===== src/rtl/rom_read_arbiter_pkg.sv =====
// -----------------------------------------------------------------------------
// rom_arb_pkg
// Shared types and helpers for the ROM read arbiter.
//   - arb_state_t    : arbiter FSM states (IDLE, READ, WAIT)
//   - req_idx_t      : requester index, wide enough for up to MAX_REQ requesters
//   - DEF_*          : default widths / depth used as module parameter defaults
//   - next_rr_winner : round-robin pick over a zero-padded request vector
// -----------------------------------------------------------------------------
package rom_arb_pkg;

    localparam int DEF_MEM_ADDR_SIZE = 3;
    localparam int DEF_DATA_WIDTH    = 4;
    localparam int DEF_MEM_DEPTH     = 8;
    localparam int DEF_NUM_REQ       = 2;
    localparam int MAX_REQ           = 8;
    localparam int IDX_W             = 3;

    typedef enum logic [1:0] {
        IDLE = 2'd0,
        READ = 2'd1,
        WAIT = 2'd2
    } arb_state_t;

    typedef logic [IDX_W-1:0] req_idx_t;

    // Scan upward from ptr+1, wrapping at MAX_REQ. Requesters above NUM_REQ are
    // zero-padded, so wrapping at MAX_REQ gives the same order as wrapping at
    // NUM_REQ: the just-served requester (ptr) is always checked last.
    function automatic req_idx_t next_rr_winner(input logic [MAX_REQ-1:0] req,
                                                input req_idx_t           ptr);
        req_idx_t idx;
        req_idx_t win;
        logic     found;
        win   = '0;
        found = 1'b0;
        for (int k = 1; k <= MAX_REQ; k++) begin
            idx = ptr + req_idx_t'(k);
            if (!found && req[idx]) begin
                win   = idx;
                found = 1'b1;
            end
        end
        return win;
    endfunction

endpackage


===== src/rtl/rom_read_arbiter_rr_pick.sv =====
// -----------------------------------------------------------------------------
// rr_pick
// Combinational round-robin selector.
// Ports:
//   req     in   NUM_REQ  request vector
//   ptr     in   IDX_W    index of the requester served last
//   winner  out  IDX_W    index of the selected requester (valid when any_req)
//   any_req out  1        at least one request is pending
// -----------------------------------------------------------------------------
module rr_pick
    import rom_arb_pkg::*;
#(
    parameter int NUM_REQ = DEF_NUM_REQ
) (
    input  logic [NUM_REQ-1:0] req,
    input  logic [IDX_W-1:0]   ptr,
    output logic [IDX_W-1:0]   winner,
    output logic               any_req
);

    logic [MAX_REQ-1:0] req_ext;

    always_comb begin
        req_ext                = '0;
        req_ext[NUM_REQ-1:0]   = req;
    end

    assign winner  = next_rr_winner(req_ext, ptr);
    assign any_req = |req;

endmodule


===== src/rtl/rom_read_arbiter.sv =====
// -----------------------------------------------------------------------------
// rom_read_arbiter
// Round-robin arbiter sharing one single-port synchronous ROM (1-cycle
// registered read) between NUM_REQ requesters. Each read takes three cycles:
// grant + address issue, ROM sample, data capture + response pulse.
//
// Optional build macro: ROM_ARB_ADDR_CHECK_EN
//   defined   : addresses >= MEM_DEPTH skip the ROM access and respond with
//               rsp_data=0, rsp_err=1 on the normal response cycle.
//   undefined : addresses pass to the ROM unchecked; rsp_err is always 0.
//
// Ports:
//   clk        in   1                      clock, rising edge
//   rst        in   1                      async active-low reset
//   req_valid  in   NUM_REQ                per-requester read request
//   req_addr   in   NUM_REQ*MEM_ADDR_SIZE  flattened request addresses
//   req_gnt    out  NUM_REQ                one-hot grant pulse
//   rsp_valid  out  NUM_REQ                one-hot response pulse
//   rsp_data   out  DATA_WIDTH             read data, held between responses
//   rsp_err    out  1                      address-range error (with rsp_valid)
//   rom_en     out  1                      ROM read enable
//   rom_addr   out  MEM_ADDR_SIZE          ROM address
//   rom_data   in   DATA_WIDTH             ROM registered read data
// -----------------------------------------------------------------------------
module rom_read_arbiter
    import rom_arb_pkg::*;
#(
    parameter int MEM_ADDR_SIZE = DEF_MEM_ADDR_SIZE,
    parameter int DATA_WIDTH    = DEF_DATA_WIDTH,
    parameter int MEM_DEPTH     = DEF_MEM_DEPTH,
    parameter int NUM_REQ       = DEF_NUM_REQ
) (
    input  logic                               clk,
    input  logic                               rst,
    input  logic [NUM_REQ-1:0]                 req_valid,
    input  logic [NUM_REQ*MEM_ADDR_SIZE-1:0]   req_addr,
    output logic [NUM_REQ-1:0]                 req_gnt,
    output logic [NUM_REQ-1:0]                 rsp_valid,
    output logic [DATA_WIDTH-1:0]              rsp_data,
    output logic                               rsp_err,
    output logic                               rom_en,
    output logic [MEM_ADDR_SIZE-1:0]           rom_addr,
    input  logic [DATA_WIDTH-1:0]              rom_data
);

    if (MEM_DEPTH > (1 << MEM_ADDR_SIZE)) begin : g_bad_depth
        $error("rom_read_arbiter: MEM_DEPTH exceeds the address space");
    end
    if (NUM_REQ < 2 || NUM_REQ > MAX_REQ) begin : g_bad_num_req
        $error("rom_read_arbiter: NUM_REQ must be 2..8");
    end

    arb_state_t               state, state_d;
    req_idx_t                 ptr, ptr_d;
    req_idx_t                 owner, owner_d;
    logic                     bad_q, bad_d;
    logic [NUM_REQ-1:0]       req_gnt_d, rsp_valid_d;
    logic [DATA_WIDTH-1:0]    rsp_data_d;
    logic                     rsp_err_d;
    logic                     rom_en_d;
    logic [MEM_ADDR_SIZE-1:0] rom_addr_d;

    req_idx_t                 winner;
    logic                     any_req;
    logic [NUM_REQ-1:0]       win_oh, own_oh;
    logic [MEM_ADDR_SIZE-1:0] sel_addr;
    logic                     sel_bad;

    rr_pick #(
        .NUM_REQ (NUM_REQ)
    ) u_rr_pick (
        .req     (req_valid),
        .ptr     (ptr),
        .winner  (winner),
        .any_req (any_req)
    );

    // Only the winner's address slice is ever selected, so X on losing
    // requesters' addresses never reaches the ROM.
    always_comb begin
        win_oh   = '0;
        own_oh   = '0;
        sel_addr = '0;
        for (int i = 0; i < NUM_REQ; i++) begin
            if (winner == req_idx_t'(i)) begin
                win_oh[i] = 1'b1;
                sel_addr  = req_addr[i*MEM_ADDR_SIZE +: MEM_ADDR_SIZE];
            end
            if (owner == req_idx_t'(i)) begin
                own_oh[i] = 1'b1;
            end
        end
    end

`ifdef ROM_ARB_ADDR_CHECK_EN
    assign sel_bad = (int'(sel_addr) >= MEM_DEPTH);
`else
    assign sel_bad = 1'b0;
`endif

    always_comb begin
        state_d     = state;
        ptr_d       = ptr;
        owner_d     = owner;
        bad_d       = bad_q;
        req_gnt_d   = '0;
        rsp_valid_d = '0;
        rsp_data_d  = rsp_data;
        rsp_err_d   = rsp_err;
        rom_en_d    = 1'b0;
        rom_addr_d  = rom_addr;
        unique case (state)
            IDLE: begin
                if (any_req) begin
                    owner_d    = winner;
                    ptr_d      = winner;
                    bad_d      = sel_bad;
                    req_gnt_d  = win_oh;
                    rom_addr_d = sel_addr;
                    // An out-of-range read never touches the ROM.
                    rom_en_d   = !sel_bad;
                    state_d    = READ;
                end
            end
            READ: begin
                state_d = WAIT;
            end
            WAIT: begin
                rsp_valid_d = own_oh;
                rsp_data_d  = bad_q ? '0 : rom_data;
                rsp_err_d   = bad_q;
                state_d     = IDLE;
            end
            default: begin
                state_d = IDLE;
            end
        endcase
    end

    always_ff @(posedge clk or negedge rst) begin
        if (!rst) begin
            state     <= IDLE;
            ptr       <= req_idx_t'(NUM_REQ - 1);
            owner     <= '0;
            bad_q     <= 1'b0;
            req_gnt   <= '0;
            rsp_valid <= '0;
            rsp_data  <= '0;
            rsp_err   <= 1'b0;
            rom_en    <= 1'b0;
            rom_addr  <= '0;
        end else begin
            state     <= state_d;
            ptr       <= ptr_d;
            owner     <= owner_d;
            bad_q     <= bad_d;
            req_gnt   <= req_gnt_d;
            rsp_valid <= rsp_valid_d;
            rsp_data  <= rsp_data_d;
            rsp_err   <= rsp_err_d;
            rom_en    <= rom_en_d;
            rom_addr  <= rom_addr_d;
        end
    end

endmodule

===== config.mk =====
export PLATFORM = asap7
export DESIGN_NAME = rom_read_arbiter
export DESIGN_NICKNAME = d
export VERILOG_FILES = /design/src/rtl/rom_read_arbiter_pkg.sv /design/src/rtl/rom_read_arbiter_rr_pick.sv /design/src/rtl/rom_read_arbiter.sv
export SDC_FILE = /design/constraint.sdc
export NUM_CORES = 1
export LEC_CHECK = 0
export BUFFER_PORTS_ARGS = -buffer_cell BUFx2_ASAP7_75t_R
export CORE_MARGIN = 3
export CORE_UTILIZATION = 52
export CORNER = TC
export DETAILED_ROUTE_END_ITERATION = 6
export HOLD_SLACK_MARGIN = 6.0
export PLACE_DENSITY = 0.83
export RECOVER_POWER = 100
export SKIP_LAST_GASP = 1
export SYNTH_ARGS = -nofsm -noshare
export SYNTH_HDL_FRONTEND = slang
export SYNTH_SLANG_ARGS = --single-unit
export TNS_END_PERCENT = 10

===== constraint.sdc =====
# times in ps, capacitances in fF
create_clock -name clk -period 330 [get_ports clk]
set_input_delay 82.5 -clock clk [delete_from_list [all_inputs] [get_ports clk]]
set_output_delay 82.5 -clock clk [all_outputs]
set_load 2 [all_outputs]

===== asap7_excerpts/config.mk =====
# Some lines of asap7/config.mk
# A value set with ?= is a default, which the design's own settings replace.
export DONT_USE_CELLS          = *x1p*_ASAP7* *xp*_ASAP7*
export DONT_USE_CELLS          += SDF* ICG*
export IO_PLACER_H             ?= M4
export IO_PLACER_V             ?= M5
export PLACE_DENSITY ?= 0.60
export MIN_ROUTING_LAYER       ?= M2
export MIN_CLK_ROUTING_LAYER   ?= M4
export MAX_ROUTING_LAYER       ?= M7

===== asap7_excerpts/tech.lef =====
# Some lines of asap7/lef/asap7_tech_1x_201209.lef
LAYER M2
  TYPE ROUTING ;
  DIRECTION HORIZONTAL ;
  WIDTH 0.018 ;
  PITCH 0.045 0.036 ;
END M2
LAYER M3
  TYPE ROUTING ;
  DIRECTION VERTICAL ;
  PITCH 0.036 ;
  WIDTH 0.018 ;
END M3
LAYER M4
  TYPE ROUTING ;
  DIRECTION HORIZONTAL ;
  PITCH 0.048 ;
  WIDTH 0.024 ;
END M4
LAYER M5
  TYPE ROUTING ;
  DIRECTION VERTICAL ;
  PITCH 0.048 ;
  WIDTH 0.024 ;
END M5
LAYER M6
  TYPE ROUTING ;
  DIRECTION HORIZONTAL ;
  PITCH 0.064 ;
  WIDTH 0.032 ;
END M6
LAYER M7
  TYPE ROUTING ;
  DIRECTION VERTICAL ;
  PITCH 0.064 ;
  WIDTH 0.032 ;
  TYPE ROUTING ;
  DIRECTION VERTICAL ;
END M7
# Some lines of asap7/lef/asap7sc7p5t_28_R_1x_220121a.lef
SITE asap7sc7p5t
  CLASS CORE ;
  SIZE 0.054 BY 0.270 ;
END asap7sc7p5t

===== asap7_excerpts/setRC.tcl =====
# Some lines of asap7/setRC.tcl
# Resistance in kohm and capacitance in fF, per um of wire. Final timing uses extracted values instead.
set_layer_rc -layer M2 -resistance 4.62311E-02 -capacitance 1.84542E-01
set_layer_rc -layer M3 -resistance 3.63251E-02 -capacitance 1.53955E-01
set_layer_rc -layer M4 -resistance 2.03083E-02 -capacitance 1.89434E-01
set_layer_rc -layer M5 -resistance 1.93005E-02 -capacitance 1.71593E-01
set_layer_rc -layer M6 -resistance 1.18619E-02 -capacitance 1.76146E-01
set_layer_rc -layer M7 -resistance 1.25311E-02 -capacitance 1.47030E-01
set_wire_rc -signal -resistance 3.23151E-02 -capacitance 1.73323E-01
set_wire_rc -clock -resistance 5.13971E-02 -capacitance 1.44549E-01

===== asap7_excerpts/cells.lib =====
/* An excerpt, not the whole library; the values are those that the flow read. It holds, for a
   selection of cell families, the type with the most instances after synthesis of run 1. Some cells
   of the worst setup path after layout of run 1 are included. Some of that path's arcs have their
   delay table, with only the index points near the path's slews and loads. Units and nominal
   conditions, the same in each file, are given once. Other cells, attributes and tables are
   omitted. */
/* asap7/lib/NLDM/asap7sc7p5t_AO_RVT_TT_nldm_211120.lib.gz */
library (asap7sc7p5t_AO_RVT_TT_nldm_211120) {
  delay_model : table_lookup;
  capacitive_load_unit (1,ff);
  leakage_power_unit : "1pW";
  time_unit : "1ps";
  voltage_unit : "1V";
  nom_temperature : 25;
  nom_voltage : 0.7;
  operating_conditions (PVT_0P7V_25C) {
    process : 1;
    temperature : 25;
    voltage : 0.7;
  }
  cell (AO21x1_ASAP7_75t_R) {
    area : 0.08748;
    leakage_power () {
      value : 121.333;
    }
    pin (Y) {
      direction : output;
      function : "(A1 * A2) + (B)";
    }
    pin (A1) {
      direction : input;
      capacitance : 0.556025;
    }
    pin (A2) {
      direction : input;
      capacitance : 0.57002;
    }
    pin (B) {
      direction : input;
      capacitance : 0.570737;
    }
  }
}
/* asap7/lib/NLDM/asap7sc7p5t_INVBUF_RVT_TT_nldm_220122.lib.gz */
library (asap7sc7p5t_INVBUF_RVT_TT_nldm_211120) {
  lu_table_template (delay_template_7x7_x1) {
    variable_1 : input_net_transition;
    variable_2 : total_output_net_capacitance;
  }
  cell (BUFx2_ASAP7_75t_R) {
    area : 0.0729;
    pin (Y) {
      direction : output;
      function : "A";
      timing () {
        related_pin : "A";
        timing_sense : positive_unate;
        timing_type : combinational;
        cell_rise (delay_template_7x7_x1) {
          index_1 ("10, 20");
          index_2 ("1.44, 2.88");
          values ( \
            "18.9382, 22.2233", \
            "22.2077, 25.515" \
          );
        }
      }
    }
    pin (A) {
      direction : input;
      capacitance : 0.534279;
    }
  }
  cell (INVx1_ASAP7_75t_R) {
    area : 0.04374;
    leakage_power () {
      value : 51.1588;
    }
    pin (Y) {
      direction : output;
      function : "!A";
      timing () {
        related_pin : "A";
        timing_sense : negative_unate;
        timing_type : combinational;
        cell_rise (delay_template_7x7_x1) {
          index_1 ("20, 40");
          index_2 ("1.44, 2.88");
          values ( \
            "15.2686, 21.1646", \
            "20.6986, 28.2361" \
          );
        }
      }
    }
    pin (A) {
      direction : input;
      capacitance : 0.619928;
    }
  }
}
/* asap7/lib/NLDM/asap7sc7p5t_SEQ_RVT_TT_nldm_220123.lib */
library (asap7sc7p5t_SEQ_RVT_TT_nldm_220123) {
  lu_table_template (delay_template_7x7) {
    variable_1 : input_net_transition;
    variable_2 : total_output_net_capacitance;
  }
  cell (DFFASRHQNx1_ASAP7_75t_R) {
    area : 0.37908;
    leakage_power () {
      value : 288.555;
    }
    pin (QN) {
      direction : output;
      function : "IQN";
      timing () {
        related_pin : "CLK";
        timing_sense : non_unate;
        timing_type : rising_edge;
        cell_fall (delay_template_7x7) {
          index_1 ("10, 20, 40");
          index_2 ("0.72, 1.44, 2.88");
          values ( \
            "54.0278, 59.8579, 68.9454", \
            "57.3852, 63.2169, 72.3062", \
            "63.0432, 68.8819, 77.9739" \
          );
        }
      }
    }
    pin (CLK) {
      direction : input;
      capacitance : 0.462899;
    }
    pin (D) {
      direction : input;
      capacitance : 0.561679;
    }
    pin (RESETN) {
      direction : input;
      capacitance : 0.73979;
    }
    pin (SETN) {
      direction : input;
      capacitance : 1.07945;
    }
    ff (IQN,IQNN) {
      clear : "!SETN";
      clocked_on : "CLK";
      next_state : "!D";
      preset : "!RESETN";
    }
  }
}
/* asap7/lib/NLDM/asap7sc7p5t_SIMPLE_RVT_TT_nldm_211120.lib.gz */
library (asap7sc7p5t_SIMPLE_RVT_TT_nldm_211120) {
  cell (AND3x1_ASAP7_75t_R) {
    area : 0.08748;
    leakage_power () {
      value : 100.76;
    }
    pin (Y) {
      direction : output;
      function : "(A * B * C)";
    }
    pin (A) {
      direction : input;
      capacitance : 0.589755;
    }
    pin (B) {
      direction : input;
      capacitance : 0.553015;
    }
    pin (C) {
      direction : input;
      capacitance : 0.55229;
    }
  }
}

* Yosys cells after proc, flatten, opt, wreduce, memory -nomap -nowiden
Index checks and enable logic that the tools add are counted.
** Operators by class
- Add/subtract/negate cells :: 7
- Magnitude comparators :: 8
- Eq/ne operators :: 5
- Muxes and demuxes :: 44
- Reduce and logical (&&, ||, !) cells :: 19
** Operator list (number)
- $lt 3x4->1 const B :: 8
- $mux 3 :: 10
- $bmux 1 s3 :: 8
- $mux 1 :: 21
- $add 3x3->3 const B :: 4
- $mux 2 :: 4
- $logic_and 1x1->1 :: 7
- $logic_not 1->1 :: 7
- $add 3x2->3 const B :: 2
- $eq 3x1->1 const B :: 2
- $logic_not 3->1 :: 2
- $pmux 2 s2 :: 1
- $add 3x1->3 const B :: 1
- $eq 2x1->1 const B :: 1
- $eq 2x2->1 const B :: 1
- $logic_not 2->1 :: 1
- $ne 2x2->1 const B :: 1
- $reduce_and 2->1 :: 1
- $reduce_or 2->1 :: 1
** Word-level totals
- Bits in registers :: 20
- Input bits :: 14
- Output and inout bits :: 13
- Logic and storage cells :: 91

* Logic depth before layout (Yosys ltp)
Gate-level depths: netlist of run 1.
- Depth in word-level cells :: 29
- Depth in mapped cells :: 5
- Mapped depth without buffers :: 3

* Hierarchy
A second synthesis of run 1 with hierarchy kept.
** Second synthesis, totals
- Cell total of the unflattened synthesis :: 85
- Area, all modules :: 12.597 um2
** Modules (own cells, without submodules)
- rom_read_arbiter :: instances 1, cells an instance 78, area an instance 12.072 um2, seq. area each 6.823 um2
- rr_pick :: instances 1, cells an instance 7, area an instance 0.525 um2, seq. area each 0.000 um2

* Least setup slack after synthesis of run 1
Ideal clock, no wire load.
- Kind :: register -> register
- Start :: register state[0]
- End :: register rom_addr[1]
- Setup time :: 8.5 ps
- Data arrival time :: 197.1 ps
- Data required time :: 321.5 ps
- Path slack :: 124.4 ps
- Cell stages (with the launch flop) :: 6
- Buffers on the path :: 2
- Period minus slack after synthesis :: 205.6 ps
- Cells stage by stage :: DFFASRHQNx1 BUFx6f AND2x4 OA211x2 BUFx6f AO222x2
** On the way
- Word-level cells in the longest chain between the ends :: 2
** RTL lines
- start: declaration :: RTL line rom_read_arbiter.sv:53 : arb_state_t state, state_d;
- start signal: assignment :: RTL line rom_read_arbiter.sv:153 : state <= state_d;
- $logic_not 2->1 :: RTL line rom_read_arbiter.sv:112 : unique case (state)
- $reduce_and 2->1 (no source line)
- end signal: assignment :: RTL line rom_read_arbiter.sv:162 : rom_addr <= rom_addr_d;
- end: declaration :: RTL line rom_read_arbiter.sv:42 : output logic [MEM_ADDR_SIZE-1:0] rom_addr,
No other way between the ends.
A chain may end at the register's enable or synchronous reset.

* Worst setup path in the final report of run 1
- Start :: register rsp_data[1]
- End :: output rsp_data[1]
** RTL lines
- start: declaration :: RTL line rom_read_arbiter.sv:39 : output logic [DATA_WIDTH-1:0] rsp_data,
- start signal: assignment :: RTL line rom_read_arbiter.sv:159 : rsp_data <= rsp_data_d;
No word-level cell between the ends.

* Cells and area after synthesis of run 1, for the excerpt's cell types
** Cells by type
- INVx1 :: number 19, area of all instances 0.831 um2
- DFFASRHQNx1 :: number 16, area of all instances 6.065 um2
- AO21x1 :: number 6, area of all instances 0.525 um2
- AND3x1 :: number 5, area of all instances 0.437 um2
- BUFx2 :: number 1, area of all instances 0.073 um2
- types not in the excerpt (10) :: number 15, area of all instances 1.822 um2
- all cells :: number 62, area of all instances 9.754 um2

* Slew, load and delay along the final worst setup path of run 1
With extracted wires. A load is pins plus wire; the timer also models wire resistance, so a delay can differ from the table's value at that load.
** Start of the path
- Kind :: register -> output
- Clock arrival at the launching flip-flop :: 42.7 ps
** Arc by arc
- DFFASRHQNx1 :: pins CLK to QN, transitions rise to fall, wire delay to the input 0.0 ps, input slew 26.7 ps, fanout 1, load capacitance 0.88 fF, arc delay 60.6 ps
- INVx1 :: pins A to Y, transitions fall to rise, wire delay to the input 0.1 ps, input slew 22.3 ps, fanout 2, load capacitance 1.56 fF, arc delay 16.3 ps
- BUFx2 :: pins A to Y, transitions rise to rise, wire delay to the input 0.1 ps, input slew 19.4 ps, fanout 1, load capacitance 2.26 fF, arc delay 23.7 ps
** End of the path
- Data arrival time :: 144.0 ps
- Data required time :: 247.5 ps
- Path slack :: 103.5 ps

==> flow_summary.ini, run 1 <==
[run_status]
run_status = finished clean

[drt]
post_drt_via_cell_ratio = 4.95
drt_first_iter_violations = 8
remaining_drc_errors = 0
route.detailed.wl_per_inst_um = 1.60
num_vias = 654
routed_wirelength_um = 211
ant_nets = 0
drt-pass1-iter-count = 2

[sta]
timing.final.hold_violations = 0
finalClockSkew_ps = 3.42
timing.final.setup_violations = 0
timing_max_transition_violations_final = 0
unrepaired_setup_endpoints_after_global_routing = false
final.setup.worst_slack_ps = 104
clock.fmax_ghz = 4.42
setup-tns-final_ps = 0
layout_worst_path_cycle_share = 0.686
max_transition_margin = 0.759
min_period_ps = 226
timing_worst_slew_pin_value_ps = 77.2

[clock_network]
ctsResizeCount = 0
insertion_delay_ps = 43
root_buffer = BUFx2
cts_inserted_buffers = 3
cts.sinks = 16
clkTransAtPathRegs_ps = 27
max-clock-path-buffers = 2
post_cts_hold_buffer_count = 0
ctsHtreeMaxLevel = 1
tritoncts = done
post-cts-setup-buffers = 0

[pwr]
powerDensity_mw_per_mm2 = 18900
ir_worst_vdd_mv = 5.73
finalPower_uw = 246
leakage_uw = 0.00740

[global_routing]
grt_pass1_wl_um = 324
grt_remaining_overflow = 0
grt_pass1_vias = 657
grtUsageTotal = 0.0249
grt_start_max_net_pins = 17

[final_layout]
most-common-layout-cells = 28 x BUFx2, 19 x INVx1, 16 x DFFASRHQNx1, 16 x TIEHIx1, 6 x AO21x1
area_growth_syn_to_layout_pct = 33.2
drive_gt1_frac = 0.353
design.final.nets = 117
antenna_cells_inserted = 0
fin_cells = 132
stdcell_area_sq_um = 13.0
most_common_cell_after_layout_fill_and_taps_aside = BUFx2

[worst_setup_path]
path_buf_inv = 2
critical_path.slowest_cell = DFFASRHQNx1
timing.critical_path.max_delay_family = flip-flops
r2r-start = state[0]
start_kind = flip-flop
criticalPathCategory = flip-flop to output port
crit_fanout = 2
cp-end-kind = output port
timing.reg2reg.worst_path_depth = 3
critPathArrivalTime_ps = 144
crit_start = rsp_data[1]
reg2reg_slack_ps = 107
critPathRequiredTime_ps = 248
timing.rr.end = rom_addr[1]
timing.critical_path.to = rsp_data[1]
path_depth = 2
crit_path_cell_trace = INVx1, BUFx2
worst_path_largest_cell_delay_ps = 61

[die]
chipHeight_um = 10.3
fp.dieW_um = 10.3
start_util = 0.565
ios = 27
placementRows = 15
fp.dieArea_sq_um = 107
placeableCoreArea_sq_um = 17.3

[place]
hpwl_um = 179
dp_cells = 128
post_dp_cell_area_sq_um = 12.6
routabilityCongestion = 0.460
pre_cts_ws_ps = 114
buffer_ports.inserted = 25

[synthesis]
synth-seq-cells = 16
seq_area_frac_synth = 0.622
synthDistinctLibCells = 15
mean_cell_area_of_the_mapped_netlist_sq_um = 0.157
mappedNetlistArea_sq_um = 9.75
yosys_warnings = 1
synthCells = 62

[worst_hold_path]
timing.hold.worst.class = primary input to asynchronous set/reset pin

[job]
cap_viol_max_count = 0
## how the worst min path moves through the flow
stage	end	slack [ps]
3_3_place_gp	rsp_valid[0]	62
2_1_floorplan	ptr[0]	56
6_report	rsp_data[2]	40
3_5_place_dp	rsp_valid[0]	62
4_1_cts	rsp_data[0]	41
5_1_grt	rom_en	40
## Yosys cell counts (all sizes together)
cell,instances,share of area
DFFASRHQN,16,0.62
NOR2,1,0.0090
BUF,4,0.052
OA21,1,0.010
TIEHI,1,0.0045
AO21,6,0.054
AO222,3,0.054
OA211,2,0.024
INV,19,0.085
TIELO,1,0.0045
OAI21,1,0.012
AND3,5,0.045
AND2,1,0.015
NAND2,1,0.0090
## cells by family after synthesis
| group | share of synthesized area |
|---|---|
| other | 0.00897 |
| buffers and inverters | 0.138 |
| AOI/OAI and AO/OA | 0.154 |
| DFF | 0.622 |
| and+or+nand+nor | 0.0777 |
## per-stage QoR
step	utilization	hold WS, ps
final	0.752	40.1
after global routing	0.752	39.7
after CTS	0.752	40.5
after detailed placement	0.729	62.3
after global placement	0.729	62.1
after floorplan	-	55.8
## power by group
part | total (uW) | internal [uW] | leakage, uW | switching (uW)
combinational | 106 | 50.9 | 0.00429 | 54.7
clock | 36.8 | 19.5 | 0.000443 | 17.4
sequential | 104 | 90.4 | 0.00267 | 13.2
## area by class of cell
class / count / area [sq um]
repair buffers: 25 / 1.82
flip-flops and latches: 16 / 6.07
tie cells: 17 / 0.744
clock buffers: 4 / 0.394
multi-input cells: 21 / 2.26
well taps: 30 / 0.875
fillers: 84 / 4.29
inverters: 19 / 0.831
## routing by layer
metal,routed length (um),vias up,track usage,part of all wire
M1,-,252,-,-
M2,52,325,0.0358,0.25
M3,89,52,0.0415,0.42
M4,30,25,0.0214,0.14
M5,38,0,0.0272,0.18
M6,0,0,0,0
M7,0,-,0,0
## sequential cells by signal, indices dropped and copies added (netlist names)
name       cells
owner          1
state          2
rom_en         1
rsp_data       4
req_gnt        2
rom_addr       3
rsp_valid      2
ptr            1
No activity file was read; power rests on OpenSTA's default activity.
==> run 2: changes to the inputs <==
--- a/config.mk
+++ b/config.mk
@@ -7,11 +7,11 @@
 export LEC_CHECK = 0
 export BUFFER_PORTS_ARGS = -buffer_cell BUFx2_ASAP7_75t_R
 export CORE_MARGIN = 3
-export CORE_UTILIZATION = 52
+export CORE_UTILIZATION = 48
 export CORNER = TC
 export DETAILED_ROUTE_END_ITERATION = 6
 export HOLD_SLACK_MARGIN = 6.0
-export PLACE_DENSITY = 0.83
+export PLACE_DENSITY = 0.77
 export RECOVER_POWER = 100
 export SKIP_LAST_GASP = 1
 export SYNTH_ARGS = -nofsm -noshare
==> constraint.sdc (replaced) <==
# times in ps, capacitances in fF
create_clock -name clk -period 215 [get_ports clk]
set_input_delay 53.75 -clock clk [delete_from_list [all_inputs] [get_ports clk]]
set_output_delay 53.75 -clock clk [all_outputs]
set_load 2 [all_outputs]
==> run 2 against run 1 <==
- clock skew decreased by 0.51 ps
- design area fell by 0.67%
- die area is 3.4% higher
- register-to-register slack got worse by 79 ps
- sequential power up 47%
- via count down 1.1%
- sequential share of layout area is 0.32 points higher
- setup slack lost 82 ps
- total power increased by 48%
- count of clock-buffer cells in the layout shrank 1
- clock power grew 6.3%
- first-iteration DRC count grew 88%
- critical path type unchanged
- critical endpoint is now rom_addr[1]
- largest cell class unchanged
==> flow_summary.ini, run 2 (same netlist as run 1, synthesis figures left out) <==
[worst_setup_path]
r2r-start = state[1]
reg2reg_slack_ps = 28
cp-end-kind = output port
critPathArrivalTime_ps = 140
timing.reg2reg.worst_path_depth = 3
timing.critical_path.to = rom_addr[1]
start_kind = flip-flop
critPathRequiredTime_ps = 161
criticalPathCategory = flip-flop to output port
timing.rr.end = rom_addr[1]
crit_fanout = 2
crit_start = rom_addr[1]

[clock_network]
max-clock-path-buffers = 2
ctsHtreeMaxLevel = 1
root_buffer = BUFx2
cts_inserted_buffers = 3
cts.sinks = 16
post_cts_hold_buffer_count = 0
ctsResizeCount = 0
tritoncts = done
clkTransAtPathRegs_ps = 26
post-cts-setup-buffers = 0
insertion_delay_ps = 42

[sta]
hold_slack_ps = 12.2
layout_worst_path_cycle_share = 0.901
timing_worst_slew_pin_value_ps = 70.0
unrepaired_setup_endpoints_after_global_routing = false
timing_max_transition_violations_final = 0
max_transition_margin = 0.781
timing.final.setup_violations = 0
clock.fmax_ghz = 5.16
setup-tns-final_ps = 0
final.setup.worst_slack_ps = 21.3
min_period_ps = 194
timing.final.hold_violations = 0
finalClockSkew_ps = 2.91

[place]
routabilityCongestion = 0.458
hpwl_um = 187
pre_cts_ws_ps = 32.9
buffer_ports.inserted = 25

[final_layout]
footprint_of_the_multi_input_gates_sq_um = 2.26
top_regs = rsp_data x4, rom_addr x3
top_register = rsp_data
fillerInstances = 104
antenna_cells_inserted = 0
final_core_utilization = 0.711
most-common-layout-cells = 28 x BUFx2, 19 x INVx1, 16 x DFFASRHQNx1, 16 x TIEHIx1, 6 x AO21x1
most_common_cell_after_layout_fill_and_taps_aside = BUFx2
area_growth_syn_to_layout_pct = 32.3
drive_gt1_frac = 0.353
max_ffs_per_register = 4
design.final.nets = 118
area.sequential_sq_um = 6.07

[run_status]
run_status = finished clean

[drt]
routed_wirelength_um = 214
num_vias = 647
ant_nets = 0
post_drt_via_cell_ratio = 4.90
remaining_drc_errors = 0
route.detailed.wl_per_inst_um = 1.62
drt-pass1-iter-count = 2
drt_first_iter_violations = 15

[die]
placementRows = 15
fp.dieW_um = 10.5
start_util = 0.537
ios = 27
chipHeight_um = 10.5
fp.dieArea_sq_um = 110
placeableCoreArea_sq_um = 18.2

[global_routing]
grt_pass1_wl_um = 337
grt_start_max_net_pins = 17
grt_remaining_overflow = 0
grt_pass1_vias = 704
grtUsageTotal = 0.0248

[job]
cap_viol_max_count = 0

[pwr]
finalPower_uw = 365
powerDensity_mw_per_mm2 = 28300
leakage_uw = 0.00727
ir_worst_vdd_mv = 7.70

[worst_hold_path]
timing.hold.worst.class = primary input to asynchronous set/reset pin
run 2: cell types whose count changed in the layout (fill, tap and decap cells not counted):
cell,previous run,this run
BUFx8,1,0
BUFx3,0,1
run 2: worst max-delay path: stages (launching register included):
cell and delay, ps:
DFFASRHQNx1 60, INVx1 15, BUFx2 23
run 2: how the worst min path moves through the flow:
stage | endpoint | slack [ps] | depth (start not counted)
2_1_floorplan | ptr[0] | 27 | 0
3_3_place_gp | rsp_valid[0] | 62 | 1
3_5_place_dp | rsp_valid[0] | 62 | 1
4_1_cts | rsp_data[1] | 13 | 1
5_1_grt | rom_addr[1] | 13 | 1
6_report | rsp_data[1] | 12 | 1
run 2: layout make-up:
cell class	count	share of cell area
multi-input combinational	21	0.175
tap	30	0.0678
inverter	19	0.0644
tie	17	0.0576
timing repair buffer	26	0.148
sequential	16	0.470
clock buffer	3	0.0169
run 2: routing by layer:
metal | GRT usage | vias to the layer above | routed length, um
M7 | 0 | - | 0
M6 | 0 | 0 | 0
M5 | 0.0282 | 2 | 40
M4 | 0.0189 | 28 | 23
M3 | 0.0402 | 29 | 90
M2 | 0.0382 | 335 | 59
M1 | - | 253 | -
run 2: power breakdown:
part	internal [uW]	total (uW)	leakage (uW)	switching, uW
clock network	14.5	39.1	0.000205	24.6
logic	81.4	172	0.00440	90.8
registers	139	153	0.00267	14.7
total	235	365	0.00727	130
run 2: per-stage QoR:
stage / cell area (sq um) / cells
finish: 12.9 / 132
detailed placement: 12.7 / 129
global placement: 12.7 / 129
global route: 12.9 / 132
CTS: 12.9 / 132
floorplan: 10.4 / 77
==> run 3: changes to the inputs <==
--- a/config.mk
+++ b/config.mk
@@ -7,14 +7,16 @@
 export LEC_CHECK = 0
 export BUFFER_PORTS_ARGS = -buffer_cell BUFx2_ASAP7_75t_R
 export CORE_MARGIN = 3
-export CORE_UTILIZATION = 48
+export CORE_UTILIZATION = 52
 export CORNER = TC
 export DETAILED_ROUTE_END_ITERATION = 6
 export HOLD_SLACK_MARGIN = 6.0
-export PLACE_DENSITY = 0.77
+export PLACE_DENSITY = 0.8
 export RECOVER_POWER = 100
 export SKIP_LAST_GASP = 1
 export SYNTH_ARGS = -nofsm -noshare
 export SYNTH_HDL_FRONTEND = slang
+export SYNTH_HIERARCHICAL = 1
+export SYNTH_MINIMUM_KEEP_SIZE = 0
 export SYNTH_SLANG_ARGS = --single-unit
 export TNS_END_PERCENT = 10
==> run 3 against run 2 <==
- die area up 8.0%
- clock skew increased by 0.67 ps
- synthesized area rose by 29%
- non-clock buffer count grew 6
- critical path type is now flip-flop to flip-flop
- critical path depth grew 4
- largest cell class unchanged
- routed wire length rose by 9.8%
- first-iteration DRC count down 73%
==> flow_summary.ini, run 3 <==
[drt]
ant_nets = 0
num_vias = 792
remaining_drc_errors = 0
post_drt_via_cell_ratio = 4.77
m2_length_um = 78
route.m4.wl_um = 20
topRoutingLayerUsed = M5
wl_m3_um = 97
route.detailed.wl_per_inst_um = 1.42
routed_wirelength_um = 235
drt_first_iter_violations = 4
drt-pass1-iter-count = 2

[run_status]
run_status = finished clean

[worst_setup_path]
criticalPathCategory = flip-flop to flip-flop
start_kind = flip-flop
crit_path_cell_trace = INVx1, OR3x1, AOI21x1, BUFx2, NAND2x1, OAI21x1
critPathArrivalTime_ps = 228
cp-end-kind = flip-flop
critical_path.slowest_cell = DFFASRHQNx1
crit_fanout = 5
worst_path_largest_cell_delay_ps = 64
critPathRequiredTime_ps = 241

[pwr]
switching_share = 0.378
p_switching_uw = 149
ir_worst_vdd_mv = 7.20
power.share.sequential = 0.402
clock_power_share = 0.106
power_frac_comb = 0.492
leakage_uw = 0.0101
powerDensity_mw_per_mm2 = 24300
p_int_uw = 246

[synthesis]
synth-seq-cells = 18
post_synth_main_area_contributors = DFFASRHQNx1 54%, INVx1 6.9%, AOI21x1 3.7%, AND2x2 3.5%, OAI22x1 3.5%
synth_top_cells_by_count = 20 x INVx1, 18 x DFFASRHQNx1, 5 x AND2x2
synthCells = 85
ys_dominant_reg_cell = DFFASRHQNx1
mean_cell_area_of_the_mapped_netlist_sq_um = 0.148
mappedNetlistArea_sq_um = 12.6
yosys_warnings = 33
synthDistinctLibCells = 22
ys_async_sr_fraction = 1.00
synthMostInstantiatedCell = INVx1
netlist.area_leader.share = 0.542
seq_area_frac_synth = 0.542
synth.largest_area_cell = DFFASRHQNx1

[die]
fp.dieW_um = 10.9
fp.dieArea_sq_um = 119
start_util = 0.565
ios = 27
placeableCoreArea_sq_um = 22.3
placementRows = 17
chipHeight_um = 10.9

[worst_hold_path]
timing.hold.worst.class = primary input to asynchronous set/reset pin

[final_layout]
area_growth_syn_to_layout_pct = 28.8
footprint_of_the_multi_input_gates_sq_um = 3.99
final_core_utilization = 0.727
top_register = rsp_data
most-common-layout-cells = 30 x BUFx2, 20 x INVx1, 18 x DFFASRHQNx1, 18 x TIEHIx1
drive_gt1_frac = 0.356
top_regs = rsp_data x4, ptr x3, rom_addr x3
area.sequential_sq_um = 6.82
max_ffs_per_register = 4
design.final.nets = 148
stdcell_area_sq_um = 16.2
antenna_cells_inserted = 0
most_common_cell_after_layout_fill_and_taps_aside = BUFx2
fillerInstances = 125

[sta]
setup-tns-final_ps = 0
finalClockSkew_ps = 3.58
min_period_ps = 202
max_transition_margin = 0.765
final.setup.worst_slack_ps = 12.6
timing_max_transition_violations_final = 0
timing.final.hold_violations = 0
timing.final.setup_violations = 0
hold_slack_ps = 12.2
timing_worst_slew_pin_value_ps = 75.2
clock.fmax_ghz = 4.94
layout_worst_path_cycle_share = 0.941
unrepaired_setup_endpoints_after_global_routing = false

[job]
cap_viol_max_count = 0

[place]
pre_cts_ws_ps = 8.55
routabilityCongestion = 0.480
post_dp_cell_area_sq_um = 16.0
buffer_ports.inserted = 25
hpwl_um = 214

[clock_network]
root_buffer = BUFx2
ctsHtreeMaxLevel = 1
post-cts-setup-buffers = 0
tritoncts = done
insertion_delay_ps = 44
post_cts_hold_buffer_count = 0
ctsResizeCount = 0
max-clock-path-buffers = 2
cts_inserted_buffers = 3
cts.sinks = 18
clkTransAtPathRegs_ps = 28

[global_routing]
grtUsageTotal = 0.0254
grt_pass1_wl_um = 381
grt_remaining_overflow = 0
grt_pass1_vias = 812
grt_start_max_net_pins = 19
[run 3: cell types whose count changed after synthesis, sizes merged, moves of 2 or more]
cell and delta:
AND4 +2, AND3 +2, NAND2 +2, AND2 +4, BUF +2, OR3 +2
AOI21 +4, NOR2 +2, OAI22 +3, AO222 -3, DFFASRHQN +2, OA211 -2
[run 3: cell families (layout without fill, tap and decap cells)]
| family | after synthesis | after routing | share of synthesized area |
|---|---|---|---|
| buf+inv | 26 | 55 | 0.131 |
| simple gates | 23 | 23 | 0.182 |
| compound gates | 15 | 15 | 0.135 |
| flops | 18 | 18 | 0.542 |
| other cells | 3 | 21 | 0.0104 |
[run 3: worst max-delay path: cells and delay by family (launching register included)]
family	cells	cell delay, ps
buf+inv	2	39
compound gates	2	34
flops	1	64
simple gates	2	47
[run 3: metal layers]
layer	vias to the layer above	track usage
M1	330	-
M3	43	0.0456
M5	0	0.0242
M4	21	0.0118
M7	-	0
M6	0	0
M2	398	0.0447
[run 3: cell type report]
cell class / count / area share
sequential: 18 / 0.420
multi-input combinational: 38 / 0.246
timing repair buffer: 32 / 0.148
tap: 34 / 0.0611
tie: 21 / 0.0566
inverter: 20 / 0.0539
clock buffer: 3 / 0.0135
[run 3: final timing paths]
| check | slack, ps | cells after the start | to | start |
|---|---|---|---|---|
| max in group asynchronous | 158 | 1 | ptr[0] | rst |
| max | 13 | 6 | owner[0] | ptr[2] |
| min reg2reg | 56 | 1 | rom_addr[0] | rom_addr[0] |
| min in group clk | 29 | 3 | rom_addr[1] | req_addr[1] |
| min | 12 | 1 | rom_addr[2] | rst |
| max reg2reg | 13 | 6 | owner[0] | ptr[2] |
[run 3: per-stage QoR]
stage               cells  power, uW
floorplan             103        321
global placement      163        358
detailed placement    163        361
CTS                   166        402
global route          166        414
finish                166        395
[run 3: power groups by stage]
stage | Clock (uW) | Sequential (uW) | Combinational [uW]
after floorplan | 0 | 163 | 158
final | 41.9 | 159 | 194
after global routing | 45.6 | 161 | 207
after detailed placement | 0 | 162 | 199
after CTS | 43.3 | 159 | 200
after global placement | 0 | 161 | 196
